[config.mk]
export PLATFORM = asap7
export DESIGN_NAME = somasub_pipe
export DESIGN_NICKNAME = d
export VERILOG_FILES = /design/src/rtl/somasub_pipe.sv
export SDC_FILE = /design/constraint.sdc
export NUM_CORES = 1
export LEC_CHECK = 0
export BUFFER_PORTS_ARGS = -buffer_cell BUFx4_ASAP7_75t_R
export CORE_ASPECT_RATIO = 0.5
export CORE_MARGIN = 2.5
export CORE_UTILIZATION = 35
export CORNER = BC
export DETAILED_ROUTE_END_ITERATION = 10
export PLACE_DENSITY = 0.63
export SYNTH_ARGS = -nofsm -noshare
export SYNTH_HDL_FRONTEND = slang
export SYNTH_SLANG_ARGS = --single-unit
export TNS_END_PERCENT = 1
[constraint.sdc]
# times in ps, capacitances in fF
create_clock -name clk -period 315 [get_ports clk]
set_input_delay 63 -clock clk [delete_from_list [all_inputs] [get_ports clk]]
set_output_delay 63 -clock clk [all_outputs]
set_load 10 [all_outputs]
[src/rtl/somasub_pipe.sv]
// somasub_pipe: registered WIDTH-bit add/subtract unit with an accumulator and valid/ready handshakes.
// Optional signed saturation is built in when the macro SOMASUB_SAT_EN is defined.
module somasub_pipe #(
    parameter int              WIDTH    = 4,
    parameter logic [WIDTH-1:0] ACC_INIT = '0
) (
    input  logic             clk,
    input  logic             rst,
    input  logic             in_valid,
    output logic             in_ready,
    input  logic [WIDTH-1:0] a,
    input  logic [WIDTH-1:0] b,
    input  logic [1:0]       op,
    input  logic             acc_clr,
    output logic             out_valid,
    input  logic             out_ready,
    output logic [WIDTH-1:0] r,
    output logic             zero,
    output logic             sign,
    output logic             carry,
    output logic             overflow,
    output logic [WIDTH-1:0] acc
);
    localparam int MSB = WIDTH - 1;

    logic             accept;
    logic             is_sub;
    logic             is_acc;
    logic [WIDTH-1:0] x;
    logic [WIDTH-1:0] b_eff;
    logic [WIDTH:0]   sum;
    logic [WIDTH-1:0] raw;
    logic [WIDTH-1:0] res;
    logic             carry_next;
    logic             ovf_next;

    logic             out_valid_reg;
    logic [WIDTH-1:0] r_reg;
    logic             zero_reg;
    logic             sign_reg;
    logic             carry_reg;
    logic             overflow_reg;
    logic [WIDTH-1:0] acc_reg;

    assign in_ready = !out_valid_reg || out_ready;
    assign accept   = in_valid && in_ready;
    assign is_sub   = op[0];
    assign is_acc   = op[1];

    // A same-cycle clear makes the accumulator op start from ACC_INIT.
    assign x = is_acc ? (acc_clr ? ACC_INIT : acc_reg) : a;

    generate
        for (genvar gi = 0; gi < WIDTH; gi++) begin : g_binv
            assign b_eff[gi] = b[gi] ^ is_sub;
        end
    endgenerate

    assign sum        = {1'b0, x} + {1'b0, b_eff} + {{WIDTH{1'b0}}, is_sub};
    assign raw        = sum[MSB:0];
    assign carry_next = sum[WIDTH] ^ is_sub;
    // Operand signs must match for add, differ for sub, before a sign flip means overflow.
    assign ovf_next   = ((x[MSB] ^ b[MSB]) == is_sub) && (raw[MSB] != x[MSB]);

`ifdef SOMASUB_SAT_EN
    assign res = ovf_next ? {x[MSB], {MSB{~x[MSB]}}} : raw;
`else
    assign res = raw;
`endif

    always_ff @(posedge clk) begin
        if (rst) begin
            out_valid_reg <= 1'b0;
            r_reg         <= '0;
            zero_reg      <= 1'b0;
            sign_reg      <= 1'b0;
            carry_reg     <= 1'b0;
            overflow_reg  <= 1'b0;
            acc_reg       <= ACC_INIT;
        end else begin
            if (accept) begin
                out_valid_reg <= 1'b1;
                r_reg         <= res;
                zero_reg      <= (res == '0);
                sign_reg      <= res[MSB];
                carry_reg     <= carry_next;
                overflow_reg  <= ovf_next;
            end else if (out_ready) begin
                out_valid_reg <= 1'b0;
            end

            if (accept && is_acc) begin
                acc_reg <= res;
            end else if (acc_clr) begin
                acc_reg <= ACC_INIT;
            end
        end
    end

    assign out_valid = out_valid_reg;
    assign r         = r_reg;
    assign zero      = zero_reg;
    assign sign      = sign_reg;
    assign carry     = carry_reg;
    assign overflow  = overflow_reg;
    assign acc       = acc_reg;
endmodule

==> run metrics, run 1 <==
synth top area cells=DFFHQNx1 24%, OA21x2 6.2%, OA31x2 5.9%, INVx1 5.0%, NAND2x1 4.7%; CTS max path bufs=2; # setup viols final=0; final core utilization=0.467; H-tree depth=1; routability congestion estimate=0.515; Worst path max stage delay=approximately 27 ps; sequential fraction of the synthesis area=0.236; Setup crit end kind=flop; worst hold path depth=1; FFs w/ async S/R, synth=0; critical path class=primary input to flop; FF+latch count, synth=12; period utilization=0.728; postcts setup bufs=0; Final Hold Violating Endpoints=0; Vias/cell=6.12; vias=1089; Max Cap Violations=0; Synth top area share=0.236; cell area after placement=around 18 µm²; adder-cell share of the synthesized area=0.0138; Die Wd=14.2 µm; syn_area_per_cell=0.124 µm²; synth warn=1; vias in the first global route=1042; cts bufs inserted=3; RSZ-0062 raised after global routing=no; initial DRC count=11; Setup TNS Final=0 ps; Critical R2R Capture=zero; hpwl dp=281 µm; fraction of layout cells with a size suffix above 1=0.486; CP cell instances=BUFx4 -> INVx4 -> OR3x1 -> AND2x2 -> FAx1 -> XOR2x1 -> XNOR2x1 -> AND4x1 -> AO32x2; row count=16; Compound-Gate Fraction of Synth Area=0.313; Simple-Gate Fraction of Synth Area=0.255; die area=136 µm²; most frequent cell after synthesis=INVx1; Reg-to-Reg Start=acc[1]; Syn Nets=between 100 and 150; Primary FF master, synth=DFFHQNx1; largest net degree at the start of global routing=10; Clock Pin Slew Worst Setup and Hold Paths=18 ps; number of hold buffers added after CTS=0; outcome=finished, final reports clean; top fanout value on the critical path=8; CTS root buf=BUFx2; min Tclk post-route=229 ps; routed len/inst=1.80 µm; worst slew pin tran=53.7 ps; Reg2Reg Depth=7; drt drc=0; Critical-path top delay cell=OR3x1; Initial Util=0.376; I/O pin total=29; Cells after Synth=119; critical path required time=roughly 340 ps; post-route insts no fill=~180; GR Overflow Total=0; clock skew=~1.7 ps; ANT cells=0; Area Growth Syn to Fin=24.3%; cell area after synthesis=about 15 µm²; clock latency on the worst-skew pair=31 ps; Slew Limit Headroom=0.832; placed insts=about 170; top cells by count, synth=17 x INVx1, 12 x DFFHQNx1, 9 x OA21x2; Power Dens Cells=11100 nW/µm²; xor-xnor portion of the synthesized cell area=0.0906; Detailed Routing Iterations Pass 1=2; post-cts sizing count=0; core area=39.4 µm²; TritonCTS clock tree=done; Global Route Usage Sum=0.0294; fin. max-slew vios=0; leading area contributor after synthesis=DFFHQNx1; synth unique cells=34; cell leakage power=around 12 nW; PortBufs=28; antenna-violating nets left=0; design area=18.4 µm²; final wirelength=321 µm; largest family of logic cells by synthesized area=compound AO/OA/AOI/OAI gates; first-pass GRT wire length=515 µm; Die H=between 9 and 10 µm; Worst Hold Class=flop to flop; NumNets Final=163; CTS sink cnt=12; Max Clk Rate=4360 MHz; Peak supply drop=between 2000 and 3000 µV; Worst EP arrival=approximately 250 ps; Pwr Total=0.205 mW; min-delay src=r[1]; CP Launch Type=primary input; Worst Hold End=r[1]; Reg2Reg Setup Slack=~97 ps
==> report_power, final <==
group          switching [mW]  leakage (nW)  internal [mW]  total (mW)
logic                  0.0549          9.77         0.0422      0.0971
clock network          0.0215         0.217         0.0205      0.0419
registers             0.00247          1.94         0.0637      0.0662
total                  0.0788          11.9          0.126       0.205
==> final cells by class <==
type | count | area, µm²
Inverter | 18 | 0.831
Tap cell | 32 | 0.933
Clock buffer | 4 | 0.335
Timing Repair Buffer | 28 | 2.86
Sequential cell | 12 | 3.50
Fill cell | 216 | 21.0
Multi-Input combinational cell | 84 | 9.96
==> cells by family (layout without fill, tap and decap cells) <==
kind of cell / Yosys count / count (layout)
compound gates: 36 / 36
xor+xnor: 8 / 8
fa+ha+maj: 1 / 1
simple gates: 39 / 39
buf+inv: 23 / 50
flops: 12 / 12
==> how the worst max path moves through the flow <==
stage	startpoint	to	slack [ps]	cells past startpoint
6_report	op[1]	zero	86	9
5_1_grt	op[1]	zero	80	9
2_1_floorplan	op[1]	zero	63	9
4_1_cts	op[1]	zero	86	9
3_5_place_dp	op[1]	zero	47	9
3_3_place_gp	op[1]	zero	49	9
==> routing by layer <==
metal  share of wire  GRT usage  wire length [µm]
M7                 0          0                 0
M5             0.056     0.0123                18
M4              0.13     0.0185                43
M6                 0          0                 0
M3              0.40     0.0491               127
M2              0.41     0.0651               131
==> cell usage in the layout, fill, tap and decap left out, types with 3 or more instances in the layout <==
cell and n:
AND2x2 6, AND3x1 5, AO21x1 4, AOI211x1 3, AOI21x1 4, BUFx2 3
BUFx4 28, DFFHQNx1 12, INVx1 17, NAND2x1 8, NOR2x1 3, OA211x2 3
OA21x2 9, OA31x2 4, OAI21x1 4, OR2x2 3, OR3x1 7, XNOR2x1 3
XOR2x2 3
==> critical path, delay by kind of cell <==
kind,cells,cell delay (ps)
buffers and inverters,2,30
AOI/OAI and AO/OA,1,20
adders and majority gates,1,24
and+or+nand+nor,3,70
xor gates and xnor gates,2,44
==> through the flow <==
| step | hold WS [ps] | worst slack [ps] |
|---|---|---|
| after floorplan | 39.1 | 63.4 |
| after global placement | 42.0 | 49.2 |
| after detailed placement | 42.1 | 46.9 |
| after global routing | 43.1 | 80.4 |
| after CTS | 42.0 | 86.1 |
| final | 41.8 | 85.7 |
Power figures use the tool's default switching activity.
==> run 2, diff against run 1 <==
--- a/config.mk
+++ b/config.mk
@@ -11,7 +11,7 @@
 export CORE_UTILIZATION = 35
 export CORNER = BC
 export DETAILED_ROUTE_END_ITERATION = 10
-export PLACE_DENSITY = 0.63
+export PLACE_DENSITY = 0.65
 export SYNTH_ARGS = -nofsm -noshare
 export SYNTH_HDL_FRONTEND = slang
 export SYNTH_SLANG_ARGS = --single-unit
==> constraint.sdc (replaced) <==
# times in ps, capacitances in fF
create_clock -name clk -period 200 [get_ports clk]
set_input_delay 40 -clock clk [delete_from_list [all_inputs] [get_ports clk]]
set_output_delay 40 -clock clk [all_outputs]
set_load 10 [all_outputs]
==> run 2 against run 1 <==
Against the previous run:
- wire length is 4.0% higher
- total power is 71% higher
- utilization is 5.7 points higher
- clock power is 55% higher
- the run now ends with setup timing unresolved
- sequential share of layout area is 2.1 points lower
- non-clock buffer count is 25 higher
- highest routed layer unchanged
- global-route usage is 0.083 points higher
- die area stayed put
- cell count is 14% higher
- clock-buffer cell count stayed put
- largest cell class unchanged
==> run metrics, run 2 (synthesis gave the netlist of run 1 again) <==
Worst Hold Class=primary input to flop (was flop to flop); end of the critical path=zero (unchanged); post-route insts no fill=203 (was 178); fin. max-slew vios=0 (unchanged); Power Dens Cells=17000 nW/µm² (was 11100 nW/µm²); NetSw=0.128 mW (was 0.0788 mW); largest net degree at the start of global routing=10 (unchanged); Setup crit end kind=flop (unchanged); Peak supply drop=3650 µV (was 2670 µV); cts bufs inserted=3 (unchanged); Area Growth Syn to Fin=39.4% (was 24.3%); CP cell instances=NOR2x2 -> AND2x4 -> OAI21x1 -> FAx1 -> XOR2x2 -> XNOR2x1 -> AND4x1 -> AO32x2 (was BUFx4 -> INVx4 -> OR3x1 -> AND2x2 -> FAx1 -> XOR2x1 -> XNOR2x1 -> AND4x1 -> AO32x2); Reg-to-Reg Start=acc[0] (was acc[1]); Reg2Reg Depth=8 (was 7); multi-input logic area=9.94 µm² (was 9.96 µm²); GR Overflow Total=0 (unchanged); core area=39.4 µm² (unchanged); most frequent cells in the layout=28 x BUFx4, 24 x BUFx3, 17 x INVx1, 12 x DFFHQNx1, 9 x OA21x2 (was 28 x BUFx4, 17 x INVx1, 12 x DFFHQNx1, 9 x OA21x2, 8 x NAND2x1); switching share of total power=0.366 (was 0.384); clock latency on the worst-skew pair=31 ps (about the same); clock power share=0.185 (was 0.204); Max Clk Rate=4980 MHz; CTS sink cnt=12 (unchanged); Initial Util=0.376 (unchanged); Worst path max stage delay=46 ps (was 27 ps); ANT cells=0 (unchanged); clock skew=1.84 ps (was 1.67 ps); Int Power=0.223 mW (was 0.126 mW); critical path class=flop to flop (was primary input to flop); Worst EP arrival=226 ps (was 253 ps); crit path launch=acc[0] (was op[1]); RSZ-0062 raised after global routing=yes (was no); H-tree depth=1 (unchanged); Slew Limit Headroom=0.858 (was 0.832); Seq pwr share=0.296 (was 0.323); Critical R2R Capture=zero (unchanged); initial DRC count=25 (was 11); fin worst setup slack=-0.826 ps (was 85.7 ps); period utilization=1.00; first-pass GRT wire length=522 µm (was 515 µm); CTS root buf=BUFx2 (unchanged); Global Route Usage Sum=0.0303 (was 0.0294); NumNets Final=188 (was 163); commonest non-fill, non-tap cell in the layout=BUFx4 (unchanged); CTS max path bufs=2 (unchanged); Max Cap Violations=0 (unchanged); Clock Pin Slew Worst Setup and Hold Paths=18 ps (about the same); Comb power frac=0.520 (was 0.473); I/O pin total=29 (unchanged); routability congestion estimate=0.524 (was 0.515); worst slew pin tran=45.5 ps (was 53.7 ps); vias=1156 (was 1089); antenna-violating nets left=0 (unchanged); Die Wd=14.2 µm (unchanged); drt drc=0 (unchanged); Final Hold Violating Endpoints=0 (unchanged); Reg2Reg Setup Slack=-0.8 ps (was 97 ps); TritonCTS clock tree=done (unchanged); min Tclk post-route=201 ps; Placement Setup Slack=-29.3 ps (was 46.9 ps); number of hold buffers added after CTS=0 (unchanged); fraction of layout cells with a size suffix above 1=0.567 (was 0.486); Fill cells=236 (was 216); final wirelength=334 µm (was 321 µm); CP Launch Type=flop (was primary input); FF+latch area=3.50 µm² (unchanged); die area=136 µm² (unchanged); outcome=finished with violations (was finished, final reports clean); failing checks=setup timing; Vias/cell=5.69 (was 6.12); cell leakage power=13.9 nW (was 11.9 nW); Die H=9.60 µm (unchanged); top fanout value on the critical path=2 (was 8); placed insts=197 (was 174); vias in the first global route=1088 (was 1042); routed len/inst=1.65 µm (was 1.80 µm); PortBufs=28 (unchanged); Detailed Routing Iterations Pass 1=3 (was 2); # setup viols final=1 (was 0); critical path required time=225 ps (was 339 ps); row count=16 (unchanged); Critical-path top delay cell=DFFHQNx1 (was OR3x1); hpwl dp=303 µm (was 281 µm)
run 2: cell count changes in the layout (fill, tap and decap cells not counted):
cell / previous run / this run
BUFx6f: 0 / 1
XOR2x1: 1 / 0
BUFx3: 0 / 24
XOR2x2: 3 / 4
run 2: cell type report:
type / count / share of cell area
multi-input cells: 84 / 0.482
repair buffers: 53 / 0.247
flip-flops and latches: 12 / 0.169
well taps: 32 / 0.0452
inverters: 18 / 0.0403
clock buffers: 4 / 0.0162
run 2: how the worst min path moves through the flow:
stage,startpoint,to,slack (ps),depth (start not counted)
4_1_cts,rst,out_valid,22,2
2_1_floorplan,r[1],r[1],39,1
5_1_grt,rst,out_valid,21,2
6_report,rst,acc[1],23,2
3_3_place_gp,r[1],r[1],41,1
3_5_place_dp,r[1],r[1],40,1
run 2: timing repair:
action,4_1_cts,5_1_grt
cloned,0,0
setup endpoints to repair,2,3
resized for setup,0,1
setup buffers,1,1
pin swaps,1,1
run 2: worst max-delay path: cells and delay by family, from the launching register on:
family                     cells  cell delay [ps]
and+or+nand+nor                3               50
adders and majority gates      1               19
DFF                            1               46
xor gates and xnor gates       2               47
AOI/OAI and AO/OA              2               32
run 2: metrics by stage:
stage                     hold WS (ps)  TNS [ps]   util  instance area, µm²  power (mW)
after floorplan                   39.1     -48.7      -                14.8       0.230
after global placement            40.8      -114  0.511                20.1       0.287
after detailed placement          40.5      -134  0.511                20.1       0.288
after CTS                         22.2    -0.723  0.522                20.6       0.352
after global routing              21.2     -9.10  0.524                20.6       0.363
final                             22.7    -0.826  0.524                20.6       0.351
run 2: metal layers:
layer / GRT usage / vias to the layer above / routed length [µm]
M1: - / 497 / -
M2: 0.0599 / 595 / 125
M3: 0.0547 / 45 / 144
M4: 0.0194 / 19 / 40
M5: 0.0154 / 0 / 23
M6: 0 / 0 / 0
M7: 0 / - / 0
run 2: power by group through the flow:
stage / clock, mW / sequential, mW / combinational [mW]
6_report: 0.0649 / 0.104 / 0.183
5_1_grt: 0.0702 / 0.104 / 0.189
4_1_cts: 0.0657 / 0.104 / 0.182
3_5_place_dp: 0 / 0.107 / 0.181
3_3_place_gp: 0 / 0.107 / 0.180
2_1_floorplan: 0 / 0.107 / 0.123
==> run 3, diff against run 2 <==
--- a/config.mk
+++ b/config.mk
@@ -5,12 +5,13 @@
 export SDC_FILE = /design/constraint.sdc
 export NUM_CORES = 1
 export LEC_CHECK = 0
-export BUFFER_PORTS_ARGS = -buffer_cell BUFx4_ASAP7_75t_R
+export BUFFER_PORTS_ARGS = -buffer_cell BUFx2_ASAP7_75t_R
 export CORE_ASPECT_RATIO = 0.5
 export CORE_MARGIN = 2.5
 export CORE_UTILIZATION = 35
 export CORNER = BC
 export DETAILED_ROUTE_END_ITERATION = 10
+export MAX_ROUTING_LAYER = M5
 export PLACE_DENSITY = 0.65
 export SYNTH_ARGS = -nofsm -noshare
 export SYNTH_HDL_FRONTEND = slang
==> run 3 against run 2 <==
Against the previous run:
- the run still ends with setup timing unresolved
- register-to-register slack hardly changed
- cell count is 2.5% lower
- via count is 0.78% higher
- die area stayed put
- hold slack better by 0.70 ps
- critical path type unchanged
==> run metrics, run 3 (synthesis gave the netlist of run 1 again) <==
outcome=finished with violations (unchanged); failing checks=setup timing (unchanged); cts bufs inserted=3 (unchanged); commonest non-fill, non-tap cell in the layout=BUFx2 (was BUFx4); Setup crit end kind=flop (unchanged); initial DRC count=24 (was 25); top fanout value on the critical path=2 (unchanged); first-pass GRT wire length=518 µm (was 522 µm); Comb power frac=0.522 (was 0.520); CP cell instances=NOR2x2 -> AND2x4 -> OAI21x1 -> FAx1 -> XOR2x2 -> XNOR2x1 -> AND4x1 -> AO32x2 (unchanged); cell leakage power=12.7 nW (was 13.9 nW); Global Route Usage Sum=0.0387 (was 0.0303); clock latency on the worst-skew pair=30 ps (was 31 ps); CTS max path bufs=2 (unchanged); NumNets Final=184 (was 188); post-route insts no fill=198 (was 203); PortBufs=28 (unchanged); final core utilization=0.491 (was 0.524); fin. max-slew vios=0 (unchanged); fin worst setup slack=-1.31 ps (was -0.826 ps); drt drc=0 (unchanged); RSZ-0062 raised after global routing=yes (unchanged); CTS root buf=BUFx2 (unchanged); placed insts=193 (was 197); period utilization=1.01 (was 1.00); clock power share=0.154 (was 0.185); CTS sink cnt=12 (unchanged); fraction of layout cells with a size suffix above 1=0.554 (was 0.567); critical path class=flop to flop (unchanged); routed len/inst=1.59 µm (was 1.65 µm); worst slew pin tran=45.1 ps (was 45.5 ps); vias=1165 (was 1156); Peak supply drop=3360 µV (was 3650 µV); Initial Util=0.376 (unchanged); most frequent cells in the layout=31 x BUFx2, 20 x BUFx3, 17 x INVx1, 12 x DFFHQNx1, 9 x OA21x2 (was 28 x BUFx4, 24 x BUFx3, 17 x INVx1, 12 x DFFHQNx1, 9 x OA21x2); # setup viols final=2 (was 1); core area=39.4 µm² (unchanged); Seq pwr share=0.324 (was 0.296); ANT cells=0 (unchanged); Worst Hold Class=primary input to flop (unchanged); Critical-path top delay cell=DFFHQNx1 (unchanged); CP Launch Type=flop (unchanged); number of hold buffers added after CTS=0 (unchanged); NetSw=0.123 mW (was 0.128 mW); Clock Pin Slew Worst Setup and Hold Paths=17 ps (was 18 ps); min Tclk post-route=201 ps (about the same); H-tree depth=1 (unchanged); hpwl dp=282 µm (was 303 µm); routability congestion estimate=0.587 (was 0.524); Hold WS=23.4 ps (was 22.7 ps); Vias/cell=5.88 (was 5.69); Pwr Total=0.321 mW (was 0.351 mW); clock skew=2.27 ps (was 1.84 ps); die area=136 µm² (unchanged); largest net degree at the start of global routing=10 (unchanged); Int Power=0.198 mW (was 0.223 mW); final wirelength=314 µm (was 334 µm); Worst path max stage delay=46 ps (about the same); vias in the first global route=1098 (was 1088); GR Overflow Total=0 (unchanged); critical path required time=224 ps (was 225 ps); Max Clk Rate=4970 MHz (was 4980 MHz); I/O pin total=29 (unchanged); Worst EP arrival=226 ps (about the same); Area Growth Syn to Fin=30.7% (was 39.4%); switching share of total power=0.383 (was 0.366); antenna-violating nets left=0 (unchanged); TritonCTS clock tree=done (unchanged); Die H=9.60 µm (unchanged); Slew Limit Headroom=0.859 (was 0.858); Detailed Routing Iterations Pass 1=2 (was 3); row count=16 (unchanged); Max Cap Violations=0 (unchanged); Placement Setup Slack=-29.7 ps (was -29.3 ps); Power Dens Cells=16600 nW/µm² (was 17000 nW/µm²); Final Hold Violating Endpoints=0 (unchanged); Die Wd=14.2 µm (unchanged)
[run 3: changes by cell type in the layout (fill, tap and decap cells not counted)]
cell	previous run	this run
BUFx4f	1	0
BUFx4	28	0
BUFx2	3	31
BUFx3	24	20
[run 3: worst paths after layout]
kind | cells after the start | end | slack, ps | from
hold reg to reg | 1 | r[1] | 42 | r[1]
setup reg to reg | 8 | zero | -1 | acc[0]
setup / recovery | 8 | zero | -1 | acc[0]
hold / removal | 2 | acc[1] | 23 | rst
[run 3: power groups by stage]
stage	clock network, mW	registers (mW)	logic [mW]
2_1_floorplan	0	0.107	0.123
3_3_place_gp	0	0.107	0.166
3_5_place_dp	0	0.107	0.167
4_1_cts	0.0494	0.104	0.167
5_1_grt	0.0520	0.104	0.174
6_report	0.0495	0.104	0.167
[run 3: critical path: cells and delay by family, from the launching register on]
kind | cells | cell delay (ps)
AOI/OAI and AO/OA | 2 | 32
and+or+nand+nor | 3 | 50
DFF | 1 | 46
xor gates and xnor gates | 2 | 47
adders and majority gates | 1 | 19
[run 3: what timing repair did]
item                                    4_1_cts  5_1_grt
endpoints found under the setup margin        2        3
resized for setup                             1        0
pin swaps                                     2        1
setup buffers                                 1        1
endpoints found under the hold margin         0        0
[run 3: layout make-up]
| class | instances | area [µm²] |
|---|---|---|
| inverter | 18 | 0.831 |
| clock buffer | 3 | 0.219 |
| multi-input combinational | 84 | 9.94 |
| tap | 32 | 0.933 |
| fill | 236 | 20.1 |
| sequential | 12 | 3.50 |
| timing repair buffer | 49 | 3.94 |
[run 3: metrics by stage]
stage | setup TNS (ps) | cell area [µm²]
2_1_floorplan | -48.7 | 14.8
3_3_place_gp | -108 | 19.0
3_5_place_dp | -114 | 19.0
4_1_cts | -0.412 | 19.3
5_1_grt | -11.6 | 19.4
6_report | -2.02 | 19.4
[run 3: routing by layer]
metal	part of all wire	vias up	track usage	wire, µm
M7	0	-	-	0
M6	0	0	-	0
M5	0.064	0	0.0139	20
M4	0.11	17	0.0176	35
M3	0.40	51	0.0503	127
M2	0.42	608	0.0647	131
M1	-	489	-	-
